### src/rtl/ksa_share_arb_if.sv
`default_nettype none
// ============================================================================
// Module   : ksa_share_arb_if
// Brief    : Requester/consumer bundle for ksa_share_arb; res_ovf exists only
//            when KSA_SHARE_OVF_EN is defined.
// Revision : 1.0 - initial release
// ============================================================================
interface ksa_share_arb_if #(
    parameter int N  = 8,
    parameter int R  = 4,
    parameter int RW = $clog2(R)
);
    logic [R-1:0]   req_valid;
    logic [R-1:0]   req_last;
    logic [R*N-1:0] req_a;
    logic [R*N-1:0] req_b;
    logic [R-1:0]   req_cin;
    logic [R-1:0]   req_ready;
    logic           res_valid;
    logic           res_ready;
    logic [RW-1:0]  res_id;
    logic [N-1:0]   res_sum;
    logic           res_cout;
    logic           res_last;
`ifdef KSA_SHARE_OVF_EN
    logic           res_ovf;
`endif

    modport master (
`ifdef KSA_SHARE_OVF_EN
        input  res_ovf,
`endif
        output req_valid, req_last, req_a, req_b, req_cin, res_ready,
        input  req_ready, res_valid, res_id, res_sum, res_cout, res_last
    );

    modport slave (
`ifdef KSA_SHARE_OVF_EN
        output res_ovf,
`endif
        input  req_valid, req_last, req_a, req_b, req_cin, res_ready,
        output req_ready, res_valid, res_id, res_sum, res_cout, res_last
    );
endinterface
`default_nettype wire

### src/rtl/ksa_share_arb.sv
`default_nettype none
// ============================================================================
// Module   : ksa_share_arb
// Brief    : Round-robin sequencer sharing one Kogge-Stone adder among R
//            word-serial requesters. Optional KSA_SHARE_OVF_EN adds res_ovf.
// Revision : 1.0 - initial release
// ============================================================================
module ksa_share_arb #(
    parameter int N  = 8,
    parameter int R  = 4,
    parameter int RW = $clog2(R)
) (
    input  logic             clk,
    input  logic             rst_n,
    ksa_share_arb_if.slave   bus
);
    localparam int       c_lv   = (N > 1) ? $clog2(N) : 1;
    localparam logic [0:0] c_idle = 1'b0;
    localparam logic [0:0] c_busy = 1'b1;

    logic [0:0]    r_state;
    logic [RW-1:0] r_grant;
    logic [RW-1:0] r_rr;
    logic          r_carry;
    logic          r_first;

    logic [N-1:0]  w_a, w_b, w_p;
    logic [N-1:0]  w_gk, w_pk, w_gn, w_pn;
    logic [N:0]    w_c;
    logic          w_cin;
    logic          w_accept, w_xfer, w_last;
    logic          w_found;
    logic [RW-1:0] w_pick;

    assign w_a    = bus.req_a[int'(r_grant) * N +: N];
    assign w_b    = bus.req_b[int'(r_grant) * N +: N];
    assign w_cin  = r_first ? bus.req_cin[r_grant] : r_carry;
    assign w_last = bus.req_last[r_grant];

    // A beat is accepted only when the output register is free or draining.
    assign w_accept = (r_state == c_busy) && (!bus.res_valid || bus.res_ready);
    assign w_xfer   = w_accept && bus.req_valid[r_grant];

    always_comb begin
        bus.req_ready = '0;
        if (w_accept) begin
            bus.req_ready[r_grant] = 1'b1;
        end
    end

    always_comb begin
        w_found = 1'b0;
        w_pick  = '0;
        for (int k = 0; k < R; k++) begin
            if (!w_found && bus.req_valid[(int'(r_rr) + k) % R]) begin
                w_found = 1'b1;
                w_pick  = RW'((int'(r_rr) + k) % R);
            end
        end
    end

    // Kogge-Stone: cin folded into bit-0 generate so every prefix G[i:0]
    // is directly the carry into bit i+1.
    always_comb begin
        w_p     = w_a ^ w_b;
        w_gk    = w_a & w_b;
        w_gk[0] = w_gk[0] | (w_p[0] & w_cin);
        w_pk    = w_p;
        w_gn    = '0;
        w_pn    = '0;
        for (int l = 0; l < c_lv; l++) begin
            w_gn = w_gk;
            w_pn = w_pk;
            for (int i = 0; i < N; i++) begin
                if (i >= (1 << l)) begin
                    w_gn[i] = w_gk[i] | (w_pk[i] & w_gk[(i >= (1 << l)) ? i - (1 << l) : i]);
                    w_pn[i] = w_pk[i] & w_pk[(i >= (1 << l)) ? i - (1 << l) : i];
                end
            end
            w_gk = w_gn;
            w_pk = w_pn;
        end
        w_c = {w_gk, w_cin};
    end

    always_ff @(posedge clk) begin
        if (!rst_n) begin
            r_state       <= c_idle;
            r_grant       <= '0;
            r_rr          <= '0;
            r_carry       <= 1'b0;
            r_first       <= 1'b0;
            bus.res_valid <= 1'b0;
            bus.res_id    <= '0;
            bus.res_sum   <= '0;
            bus.res_cout  <= 1'b0;
            bus.res_last  <= 1'b0;
`ifdef KSA_SHARE_OVF_EN
            bus.res_ovf   <= 1'b0;
`endif
        end else begin
            case (r_state)
                c_idle: begin
                    if (w_found) begin
                        r_grant <= w_pick;
                        r_first <= 1'b1;
                        r_state <= c_busy;
                    end
                end
                c_busy: begin
                    if (w_xfer) begin
                        r_carry <= w_c[N];
                        r_first <= 1'b0;
                        if (w_last) begin
                            r_state <= c_idle;
                            r_rr    <= (r_grant == RW'(R - 1)) ? '0 : r_grant + 1'b1;
                        end
                    end
                end
                default: r_state <= c_idle;
            endcase

            if (w_xfer) begin
                bus.res_valid <= 1'b1;
                bus.res_id    <= r_grant;
                bus.res_sum   <= w_p ^ w_c[N-1:0];
                bus.res_cout  <= w_c[N];
                bus.res_last  <= w_last;
`ifdef KSA_SHARE_OVF_EN
                bus.res_ovf   <= w_last & (w_c[N-1] ^ w_c[N]);
`endif
            end else if (bus.res_ready) begin
                bus.res_valid <= 1'b0;
            end
        end
    end
endmodule
`default_nettype wire

### src/flat_wrapper.sv
// flat-port wrapper written by rule: the top's interface ports become plain ports
module ksa_share_arb_flat 
#(
    parameter int N  = 8,
    parameter int R  = 4,
    parameter int RW = $clog2(R)
)
  (clk, rst_n, bus_req_valid, bus_req_last, bus_req_a, bus_req_b, bus_req_cin, bus_res_ready, bus_req_ready, bus_res_valid, bus_res_id, bus_res_sum, bus_res_cout, bus_res_last);
  ksa_share_arb_if #(.N(N), .R(R), .RW(RW)) bus_i ();
  input  logic clk;
  input  logic rst_n;
  input wire logic [$bits(bus_i.req_valid)-1:0] bus_req_valid;
  input wire logic [$bits(bus_i.req_last)-1:0] bus_req_last;
  input wire logic [$bits(bus_i.req_a)-1:0] bus_req_a;
  input wire logic [$bits(bus_i.req_b)-1:0] bus_req_b;
  input wire logic [$bits(bus_i.req_cin)-1:0] bus_req_cin;
  input wire logic [$bits(bus_i.res_ready)-1:0] bus_res_ready;
  output wire logic [$bits(bus_i.req_ready)-1:0] bus_req_ready;
  output wire logic [$bits(bus_i.res_valid)-1:0] bus_res_valid;
  output wire logic [$bits(bus_i.res_id)-1:0] bus_res_id;
  output wire logic [$bits(bus_i.res_sum)-1:0] bus_res_sum;
  output wire logic [$bits(bus_i.res_cout)-1:0] bus_res_cout;
  output wire logic [$bits(bus_i.res_last)-1:0] bus_res_last;
  assign bus_i.req_valid = bus_req_valid;
  assign bus_i.req_last = bus_req_last;
  assign bus_i.req_a = bus_req_a;
  assign bus_i.req_b = bus_req_b;
  assign bus_i.req_cin = bus_req_cin;
  assign bus_i.res_ready = bus_res_ready;
  assign bus_req_ready = bus_i.req_ready;
  assign bus_res_valid = bus_i.res_valid;
  assign bus_res_id = bus_i.res_id;
  assign bus_res_sum = bus_i.res_sum;
  assign bus_res_cout = bus_i.res_cout;
  assign bus_res_last = bus_i.res_last;
  ksa_share_arb #(.N(N), .R(R), .RW(RW)) u_core (.clk(clk), .rst_n(rst_n), .bus(bus_i));
endmodule
### config.mk
export PLATFORM = asap7
export DESIGN_NAME = ksa_share_arb_flat
export DESIGN_NICKNAME = d
export VERILOG_FILES = /design/src/rtl/ksa_share_arb_if.sv /design/src/rtl/ksa_share_arb.sv /design/src/flat_wrapper.sv
export SDC_FILE = /design/constraint.sdc
export NUM_CORES = 1
export LEC_CHECK = 0
export ABC_AREA = 1
export BUFFER_PORTS_ARGS = -buffer_cell BUFx2_ASAP7_75t_R
export CAP_MARGIN = 20
export CORE_UTILIZATION = 56
export CORNER = BC
export CTS_CLUSTER_DIAMETER = 20
export CTS_CLUSTER_SIZE = 30
export DETAILED_ROUTE_END_ITERATION = 12
export PLACE_DENSITY = 0.95
export SLEW_MARGIN = 20
export SYNTH_ARGS = -nofsm -noshare
export SYNTH_HDL_FRONTEND = slang
export SYNTH_SLANG_ARGS = --single-unit
### constraint.sdc
# times in ps, capacitances in fF
create_clock -name clk -period 550 [get_ports clk]
set_input_delay 110 -clock clk [delete_from_list [all_inputs] [get_ports clk]]
set_output_delay 110 -clock clk [all_outputs]
set_load 5 [all_outputs]
### asap7_excerpts/config.mk
# Some lines of asap7/config.mk
# A value set with ?= is a default, which the design's own settings replace.
export DONT_USE_CELLS          = *x1p*_ASAP7* *xp*_ASAP7*
export DONT_USE_CELLS          += SDF* ICG*
export IO_PLACER_H             ?= M4
export IO_PLACER_V             ?= M5
export MIN_ROUTING_LAYER       ?= M2
export MIN_CLK_ROUTING_LAYER   ?= M4
export MAX_ROUTING_LAYER       ?= M7
### asap7_excerpts/tech.lef
# Some lines of asap7/lef/asap7_tech_1x_201209.lef
LAYER M2
  TYPE ROUTING ;
  DIRECTION HORIZONTAL ;
  WIDTH 0.018 ;
  PITCH 0.045 0.036 ;
END M2
LAYER M3
  TYPE ROUTING ;
  DIRECTION VERTICAL ;
  PITCH 0.036 ;
  WIDTH 0.018 ;
END M3
LAYER M4
  TYPE ROUTING ;
  DIRECTION HORIZONTAL ;
  PITCH 0.048 ;
  WIDTH 0.024 ;
END M4
LAYER M5
  TYPE ROUTING ;
  DIRECTION VERTICAL ;
  PITCH 0.048 ;
  WIDTH 0.024 ;
END M5
LAYER M6
  TYPE ROUTING ;
  DIRECTION HORIZONTAL ;
  PITCH 0.064 ;
  WIDTH 0.032 ;
END M6
LAYER M7
  TYPE ROUTING ;
  DIRECTION VERTICAL ;
  PITCH 0.064 ;
  WIDTH 0.032 ;
  TYPE ROUTING ;
  DIRECTION VERTICAL ;
END M7
# Some lines of asap7/lef/asap7sc7p5t_28_R_1x_220121a.lef
SITE asap7sc7p5t
  CLASS CORE ;
  SIZE 0.054 BY 0.270 ;
END asap7sc7p5t
### asap7_excerpts/setRC.tcl
# Some lines of asap7/setRC.tcl
# Resistance in kohm and capacitance in fF, per um of wire. Final timing uses extracted values instead.
set_layer_rc -layer M2 -resistance 4.62311E-02 -capacitance 1.84542E-01
set_layer_rc -layer M3 -resistance 3.63251E-02 -capacitance 1.53955E-01
set_layer_rc -layer M4 -resistance 2.03083E-02 -capacitance 1.89434E-01
set_layer_rc -layer M5 -resistance 1.93005E-02 -capacitance 1.71593E-01
set_layer_rc -layer M6 -resistance 1.18619E-02 -capacitance 1.76146E-01
set_layer_rc -layer M7 -resistance 1.25311E-02 -capacitance 1.47030E-01
set_wire_rc -signal -resistance 3.23151E-02 -capacitance 1.73323E-01
set_wire_rc -clock -resistance 5.13971E-02 -capacitance 1.44549E-01
### asap7_excerpts/cells.lib
/* Parts of the Liberty data used for synthesis and timing (excerpt, values as in the source).
   Cells: for some kinds of gate, the type with the most total area after synthesis. Some cells of
   the worst setup path after layout are included. Delay tables are given for some arcs of that
   path. Further tables are examples, with their first few index points only. All files have the
   units and conditions of the first. Other cells, attributes and tables are omitted. */
/* asap7/lib/NLDM/asap7sc7p5t_AO_RVT_FF_nldm_211120.lib.gz */
library (asap7sc7p5t_AO_RVT_FF_nldm_211120) {
  delay_model : table_lookup;
  capacitive_load_unit (1,ff);
  leakage_power_unit : "1pW";
  time_unit : "1ps";
  voltage_unit : "1V";
  nom_temperature : 0;
  nom_voltage : 0.77;
  operating_conditions (PVT_0P77V_0C) {
    process : 1;
    temperature : 0;
    voltage : 0.77;
  }
  cell (AOI21x1_ASAP7_75t_R) {
    area : 0.11664;
    leakage_power () {
      value : 80.7926;
    }
    pin (Y) {
      direction : output;
      function : "(!A1 * !B) + (!A2 * !B)";
      max_capacitance : 23.04;
    }
    pin (A1) {
      direction : input;
      capacitance : 1.23979;
    }
    pin (A2) {
      direction : input;
      capacitance : 1.08977;
    }
    pin (B) {
      direction : input;
      capacitance : 1.24162;
    }
  }
}
/* asap7/lib/NLDM/asap7sc7p5t_INVBUF_RVT_FF_nldm_220122.lib.gz */
library (asap7sc7p5t_INVBUF_RVT_FF_nldm_211120) {
  cell (INVx1_ASAP7_75t_R) {
    area : 0.04374;
    leakage_power () {
      value : 32.6162;
    }
    pin (Y) {
      direction : output;
      function : "!A";
      max_capacitance : 46.08;
    }
    pin (A) {
      direction : input;
      capacitance : 0.683716;
    }
  }
}
/* asap7/lib/NLDM/asap7sc7p5t_OA_RVT_FF_nldm_211120.lib.gz */
library (asap7sc7p5t_OA_RVT_FF_nldm_211120) {
  lu_table_template (delay_template_7x7_x1) {
    variable_1 : input_net_transition;
    variable_2 : total_output_net_capacitance;
  }
  cell (OAI21x1_ASAP7_75t_R) {
    area : 0.11664;
    pin (Y) {
      direction : output;
      function : "(!A1 * !A2) + (!B)";
      max_capacitance : 46.08;
      timing () {
        related_pin : "A2";
        timing_sense : negative_unate;
        timing_type : combinational;
        cell_fall (delay_template_7x7_x1) {
          index_1 ("5, 10, 20, 40, 80, 160, 320");
          index_2 ("0.72, 1.44, 2.88, 5.76, 11.52, 23.04, 46.08");
          values ( \
            "6.1407, 7.62529, 10.5357, 16.291, 27.7669, 50.6991, 96.5487", \
            "7.03989, 8.62288, 11.5487, 17.3292, 28.7951, 51.7664, 97.5718", \
            "8.36556, 10.1542, 13.3661, 19.3591, 30.8321, 53.7934, 99.5353", \
            "10.1684, 12.3779, 16.1787, 22.8269, 34.9538, 57.8568, 103.512", \
            "12.2802, 15.118, 19.957, 28.0669, 41.8763, 65.9036, 111.606", \
            "14.4928, 18.3007, 24.6923, 35.2034, 52.0272, 79.6169, 127.832", \
            "16.2646, 21.3055, 29.7408, 43.5864, 65.4117, 99.0525, 155.253" \
          );
        }
      }
    }
    pin (A1) {
      direction : input;
      capacitance : 1.23921;
    }
    pin (A2) {
      direction : input;
      capacitance : 1.07892;
    }
    pin (B) {
      direction : input;
      capacitance : 1.37889;
    }
  }
}
/* asap7/lib/NLDM/asap7sc7p5t_SIMPLE_RVT_FF_nldm_211120.lib.gz */
library (asap7sc7p5t_SIMPLE_RVT_FF_nldm_250407) {
  lu_table_template (delay_template_7x7) {
    variable_1 : input_net_transition;
    variable_2 : total_output_net_capacitance;
  }
  cell (NAND2x1_ASAP7_75t_R) {
    area : 0.08748;
    cell_leakage_power : 73.0228;
    leakage_power () {
      value : 73.0228;
    }
    pin (Y) {
      direction : output;
      function : "(!A) + (!B)";
      max_capacitance : 46.08;
    }
    pin (A) {
      direction : input;
      capacitance : 1.07898;
    }
    pin (B) {
      direction : input;
      capacitance : 1.08055;
    }
  }
  cell (NOR2x1_ASAP7_75t_R) {
    area : 0.08748;
    cell_leakage_power : 45.8729;
    leakage_power () {
      value : 45.8729;
    }
    pin (Y) {
      direction : output;
      function : "(!A * !B)";
      max_capacitance : 46.08;
      timing () {
        related_pin : "B";
        timing_sense : negative_unate;
        timing_type : combinational;
        cell_fall (delay_template_7x7) {
          index_1 ("5, 10, 20, 40, 80, 160, 320");
          index_2 ("0.72, 1.44, 2.88, 5.76, 11.52, 23.04, 46.08");
          values ( \
            "5.76459, 7.58798, 11.061, 17.8188, 31.1867, 57.8425, 111.108", \
            "7.09374, 9.07232, 12.5792, 19.3799, 32.7821, 59.4597, 112.744", \
            "8.81029, 11.4265, 15.6103, 22.5113, 35.9617, 62.696, 115.993", \
            "11.1162, 14.5169, 20.0074, 28.5541, 42.3803, 69.1332, 122.453", \
            "14.1667, 18.6409, 25.8586, 37.1815, 54.4579, 82.1005, 135.469", \
            "18.2503, 24.149, 33.5791, 48.4299, 71.3225, 106.142, 161.47", \
            "23.5388, 31.4111, 43.8414, 63.4648, 93.5587, 139.744, 209.659" \
          );
        }
      }
    }
    pin (A) {
      direction : input;
      capacitance : 1.08944;
    }
    pin (B) {
      direction : input;
      capacitance : 1.10419;
    }
  }
}
/* asap7/lib/NLDM/asap7sc7p5t_SEQ_RVT_FF_nldm_220123.lib */
library (asap7sc7p5t_SEQ_RVT_FF_nldm_220123) {
  power_lut_template (passive_power_template_7x1) {
    variable_1 : input_transition_time;
  }
  cell (DFFHQNx1_ASAP7_75t_R) {
    area : 0.2916;
    leakage_power () {
      value : 150.698;
    }
    pin (QN) {
      direction : output;
      function : "IQN";
      max_capacitance : 46.08;
    }
    pin (CLK) {
      direction : input;
      capacitance : 0.52201;
      internal_power () {
        when : "(!D * !QN)";
        fall_power (passive_power_template_7x1) {
          index_1 ("5, 10, 20");
          values ( \
            "0.729938, 0.724046, 0.718802" \
          );
        }
      }
    }
    pin (D) {
      direction : input;
      capacitance : 0.62135;
    }
    ff (IQN,IQNN) {
      clocked_on : "CLK";
      next_state : "!D";
    }
  }
}
# After elaboration in Yosys (flattened, before gate mapping)
# Index checks and enable logic that the tools add are counted.
# totals
latchBits,0
n_memories,0
mem_bits_rw,0
mem_bits_ro,0
word_cells,136
regBits,20
in_bits,79
# op_classes
shift,2
n_lt_le_gt_ge,6
multipliers,0
div_mod_pow,0
eq_ne,3
mux,39
reduce_logical,19
n_addsub,4
bitwise,53
# ops
op,n
$shiftx A32 B6 Y8,2
$and A1 B1 Y1,28
$mux W1,23
$or A1 B1 Y1,18
$xor A8 B8 Y8,2
$bmux W1 S2,7
$lt A3 B4 Y1 const B,3
$mux W2,5
$and A8 B8 Y8,1
$logic_and A1 B1 Y1,6
$lt A2 B3 Y1 const B,2
$reduce_and A2 Y1,3
$reduce_or A2 Y1,3
$add A2 B1 Y2 const B,2
$add A2 B2 Y2 const B,2
$logic_not A1 Y1,4
$mux W4,1
$pmux W1 S2,2
$and A1 B1 Y1 const A,3
$reduce_and A3 Y1,1
$demux W1 S2,1
$eq A2 B2 Y1 const B,1
$ge A2 B1 Y1 const B,1
$ne A2 B1 Y1 const B,1
4 further kinds,4

# Longest topological paths before layout
# logic_depth
word_depth,16
ltp_mapped,14
mapped_depth_nobuf,13

# Worst setup path before layout
# OpenSTA, ideal clock, no wires.
# synth_path
path_type,input-to-reg
start,input bus_req_cin[3]
end,register u_core.bus.res_sum[6] (netlist name)
required_time_ps,534.6
setup_slack_ps,236.1
path_stages,11
arrival_time_ps,298.6
setup_time_ps,15.4
path_cell_list,AO22x1 > OA21x2 > AO21x1 > FAx1 > INVx1 > FAx1 > AOI21x1 > OAI21x1 > OAI21x1 > XOR2x2 > AOI21x1
# synth_between
elab_chain_len,10
# synth_lines
item,line_no,text
from (decl),flat_wrapper.sv:16,input wire logic [$bits(bus_i.req_cin)-1:0] bus_req_cin;
$bmux W1 S2,ksa_share_arb.sv:37,assign w_cin = r_first ? bus.req_cin[r_grant] : r_carry;
$mux W1 (not written as such),ksa_share_arb.sv:37,
$mux W1,ksa_share_arb.sv:37,
$and A1 B1 Y1,ksa_share_arb.sv:67,w_gk[0] = w_gk[0] | (w_p[0] & w_cin);
$or A1 B1 Y1,ksa_share_arb.sv:67,
$and A1 B1 Y1,ksa_share_arb.sv:76,w_gn[i] = w_gk[i] | (w_pk[i] & w_gk[(i >= (1 << l)) ? i - (1 << l) : i]);
$or A1 B1 Y1,ksa_share_arb.sv:76,
$and A1 B1 Y1,ksa_share_arb.sv:76,
$or A1 B1 Y1,ksa_share_arb.sv:76,
$xor A8 B8 Y8,ksa_share_arb.sv:126,bus.res_sum <= w_p ^ w_c[N-1:0];
# No other way between the ends. The select of a mux whose other input is x is not followed.
# A chain may end at the register's enable or synchronous reset.

# Worst setup path after layout
# layout_path
start,register u_core.r_grant[1]
end,register u_core.bus.res_sum[6] (netlist name)
# layout_between
elab_chain_len,10
# layout_lines
item,line_no,text
from (decl),ksa_share_arb.sv:22,logic [RW-1:0] r_grant;
from (signal assigned),ksa_share_arb.sv:105,r_grant <= w_pick;
branches (longest 10 deep; another with $shiftx A32 B6 Y8),n/a,
# Parallel ways; which one is timed is not known. The select of a mux whose other input is x is not followed.

# The excerpt's cells in the synthesized netlist
# synth_cells_by_type
lib_cell,n,total_area_um2
DFFHQNx1,19,5.540
NAND2x1,61,5.336
AOI21x1,39,4.549
NOR2x1,29,2.537
INVx1,43,1.881
OAI21x1,12,1.400
other types (23),104,11.926
total,307,33.170

# Slew, load and delay along the final worst setup path
# Loads are pin plus wire capacitance. Wire resistance can move a delay away from a plain table lookup.
# layout_path_start
path_type,reg-to-reg
launch_clock_arrival_ps,34.5
# layout_path_arcs
lib_cell,pins,edge_in_out,input_wire_delay_ps,input_transition_ps,fanout,load_cap_fF,cell_delay_ps
DFFHQNx1,CLK to QN,rise to fall,0.0,25.0,17,24.36,99.0
INVx4,A to Y,fall to rise,1.5,134.6,14,19.89,44.7
NOR2x1,B to Y,rise to fall,0.7,65.6,10,10.23,45.5
AO22x1,B1 to Y,fall to fall,1.1,73.0,1,0.63,33.4
OA21x2,A1 to Y,fall to fall,0.0,9.3,1,0.70,16.6
AO21x1,B to Y,fall to fall,0.0,6.1,1,1.72,18.1
FAx1,CI to CON,fall to rise,0.1,12.3,2,2.13,23.1
INVx1,A to Y,rise to fall,0.1,39.3,2,3.28,19.6
FAx1,CI to CON,fall to rise,0.2,25.3,2,2.03,26.6
AOI21x1,B to Y,rise to fall,0.1,39.9,2,2.65,16.9
OAI21x1,A2 to Y,fall to rise,0.2,21.1,2,2.29,15.3
OAI21x1,A2 to Y,rise to fall,0.2,20.5,2,2.62,12.8
XOR2x2,A to Y,fall to fall,0.3,17.9,1,1.27,22.5
AOI21x1,A2 to Y,fall to rise,0.1,8.1,1,0.66,8.1
# layout_capture
arrival_time_ps,441.2
required_time_ps,574.6
setup_slack_ps,133.4

==> impl_results.md <==
* Portion of synthesized cell area occupied by the leading cell type at 16.70%
* Fraction of the cycle the final worst path needs at 75.75%
* Pwr Density at 9571 nW/um^2
* Top layer used by detailed routing: M5
* Final Skew at 3.711 ps
* Vias per std cell at 6.361
* Cell with the most instances after synthesis: NAND2x1_ASAP7_75t_R
* Number of cells upsized or downsized after cts at 0
* Flop and latch count out of synthesis at 19
* Global route total overflow at 0
* Post-route M2 wirelength at 253 um
* Count of different cell masters after synthesis at 29
* Wire length of the first global-routing pass at 1.272 mm
* Arrival time of the worst setup path at 441 ps
* Combined global-route utilization of all metal layers at 10.12%
* Area delta synth->final at 22.64%
* Share of flip-flops with an asynchronous set or reset after synthesis at 0%
* Number of slew-limit violations in the final report at 0
* Post-DR wirelength/cell at 1.659 um
* Post-Route Utilization at 70.17%
* Number of antenna-violating nets in the routed design at 0
* Routed length on M4 at 82 um
* CP Max Fanout at 17
* WS Path Type: reg -> reg
* Hold/Removal Path Class: reg -> reg
* Maximum clock path buffer count at 2
* Number of detailed-route iterations in the first pass at 3
* Overall power at 0.3893 mW
* Mapped cell area at 33.17 um^2
* Worst rel slew slack at 51.37%
* Wire length on M3 at 358 um
* Post-Syn Instances at 307
* Synthesized area divided by synthesized cell count at 0.1080 um^2
* Setup violators final at 0
* DP Wirelength at 634.6 um
* Total length of routed wires at 745 um
* Count of warnings emitted by yosys at 1
* Total number of H-tree levels at 1
* Die width at 9.696 um
* Insertion delay of the later-clocked pin in the worst-skew pair at 36 ps
* Count of routing violations after the opening detailed-route iteration at 34
* Largest cells by area after synthesis: DFFHQNx1_ASAP7_75t_R, NAND2x1_ASAP7_75t_R, AOI21x1_ASAP7_75t_R
* Routability Congestion at 0.6128
* Area of the core at 57.97 um^2
* Ys flop type: DFFHQNx1_ASAP7_75t_R
* Count of clock tree sinks at 19
* Largest vdd supply drop at 2.812 mV
* Cell Rows at 28
* Final Instance Count excl. Fillers at 449
* Final period demand of the worst path at 416.6 ps
* Fin nets at 475
* Cell taking the most area after synthesis: DFFHQNx1_ASAP7_75t_R
* Data required time at the worst endpoint at 575 ps
* Via count of the routed design at 2856
* CTS Hold Bufs at 0
* CTS tree: done
* Total Neg Setup Slack at 0 ps
* Number of primary I/O pins at 96
* Cell count after placement at 445
* Initial cell density of the core at 57.22%
* Startpoint kind of the worst setup timing path: flop
* Max frequency at 2.400 GHz
* Leading post-synthesis cells by instance count: NAND2x1_ASAP7_75t_R, INVx1_ASAP7_75t_R, AOI21x1_ASAP7_75t_R
* Chip height at 9.696 um
* Via count of the first global-routing pass at 2941
* Outcome: finished, final reports clean
* Remaining routing DRC violations at 0
* Inserted Clock Buffers at 3
* Total setup buffers inserted after CTS at 0
* Final-report hold violation count at 0
* Total nets after synthesis at 388
* Clock transition at the registers of the reported paths at 25 ps
* Worst slew pin tran at 155.6 ps
* Share of post-route cells with drive strength above 1 at 37.40%
* Largest net degree at the start of global routing at 30
* Area of the die at 94.01 um^2
* Setup repair after global routing missed its margin: no
* Static Leak at 24.82 nW
* Number of diodes added for antenna fixing at 0
* Count of input and output buffers at 95
* # Max-Cap Violations at 0
* Share of synthesized area occupied by flip-flops and latches at 16.70%
* Clk root buf: BUFx2_ASAP7_75t_R
* Setup crit end kind: flop
[report_power, final]
group / leakage [nW] / internal (mW) / total, mW / switching, mW
Sequential: 3.08 / 0.0664 / 0.0765 / 0.0102
Combinational: 21.4 / 0.116 / 0.275 / 0.159
Clock: 0.359 / 0.0197 / 0.0379 / 0.0182
Total: 24.8 / 0.202 / 0.389 / 0.188
[routing by layer]
metal  up-vias  global-route usage [%]
M7           -                       0
M6           0                       0
M5           0                   4.354
M4          59                   3.796
M3         204                   20.23
M2        1432                   20.89
M1        1161                       -
[registers in the layout, summed over array words and instances (netlist names)]
name,count
u_core.bus.res_cout,1
u_core.r_grant,2
u_core.bus.res_valid,1
u_core.bus.res_id,2
u_core.r_rr,2
u_core.bus.res_sum,8
u_core.r_first,1
u_core.bus.res_last,1
u_core.r_state,1
[placed cells by master, fill, tap and decap left out, drive strengths merged]
| cell | synthesis | final |
|---|---|---|
| BUF | 14 | 100 |
| NAND2 | 64 | 64 |
| INV | 45 | 45 |
| AOI21 | 39 | 39 |
| NOR2 | 30 | 30 |
| AO21 | 20 | 20 |
| DFFHQN | 19 | 19 |
| OA21 | 15 | 15 |
| AND2 | 12 | 12 |
| OAI21 | 12 | 12 |
| XOR2 | 8 | 8 |
| AOI22 | 6 | 6 |
| AO22 | 6 | 6 |
| AO221 | 3 | 3 |
| AND3 | 3 | 3 |
| OA211 | 3 | 3 |
| NAND3 | 2 | 2 |
| XNOR2 | 2 | 2 |
| FA | 2 | 2 |
| OR2 | 1 | 1 |
| OAI22 | 1 | 1 |
[kinds of logic (layout without fill, tap and decap cells)]
| logic type | Yosys count | count (layout) | synth area share [%] |
|---|---|---|---|
| compound gates | 105 | 105 | 35.65 |
| fa+ha+maj | 2 | 2 | 1.231 |
| buf+inv | 59 | 145 | 10.90 |
| xor+xnor | 10 | 10 | 4.835 |
| flops | 19 | 19 | 16.70 |
| simple gates | 112 | 112 | 30.68 |
[final cells by class]
cell class,instances,area [um^2]
clock buffers,4,0.4520
flip-flops and latches,19,5.540
repair buffers,96,7.013
fillers,298,17.29
inverters,45,2.027
multi-input cells,229,24.01
well taps,56,1.633
[worst paths after layout]
kind                            slack, ps                                  to  cells past startpoint                              from
worst min-delay path                   46    u_core.bus.res_cout$_SDFFE_PN0P_                      2  u_core.bus.res_cout$_SDFFE_PN0P_
worst min register to register         46    u_core.bus.res_cout$_SDFFE_PN0P_                      2  u_core.bus.res_cout$_SDFFE_PN0P_
worst max-delay path                  133  u_core.bus.res_sum[6]$_SDFFE_PN0P_                     13    u_core.r_grant[1]$_SDFFE_PN0P_
worst max register to register        133  u_core.bus.res_sum[6]$_SDFFE_PN0P_                     13    u_core.r_grant[1]$_SDFFE_PN0P_
[critical path, cell delays in order, from the launching register on]
cell	delay [ps]
DFFHQNx1_ASAP7_75t_R	99
INVx4_ASAP7_75t_R	45
NOR2x1_ASAP7_75t_R	45
AO22x1_ASAP7_75t_R	33
OA21x2_ASAP7_75t_R	17
AO21x1_ASAP7_75t_R	18
FAx1_ASAP7_75t_R	23
INVx1_ASAP7_75t_R	20
FAx1_ASAP7_75t_R	27
AOI21x1_ASAP7_75t_R	17
OAI21x1_ASAP7_75t_R	15
OAI21x1_ASAP7_75t_R	13
XOR2x2_ASAP7_75t_R	22
AOI21x1_ASAP7_75t_R	8
[through the flow]
stage                     cell area (um^2)  worst slack, ps  hold slack (ps)
after detailed placement             40.23            138.0            45.65
final                                40.68            133.4            46.41
after CTS                            40.68            136.9            46.44
after global placement               40.23            144.7            45.33
after global routing                 40.68            118.0            48.75
after floorplan                      33.17            236.1            44.15
Note: power is estimated with default switching activity, not from simulation.
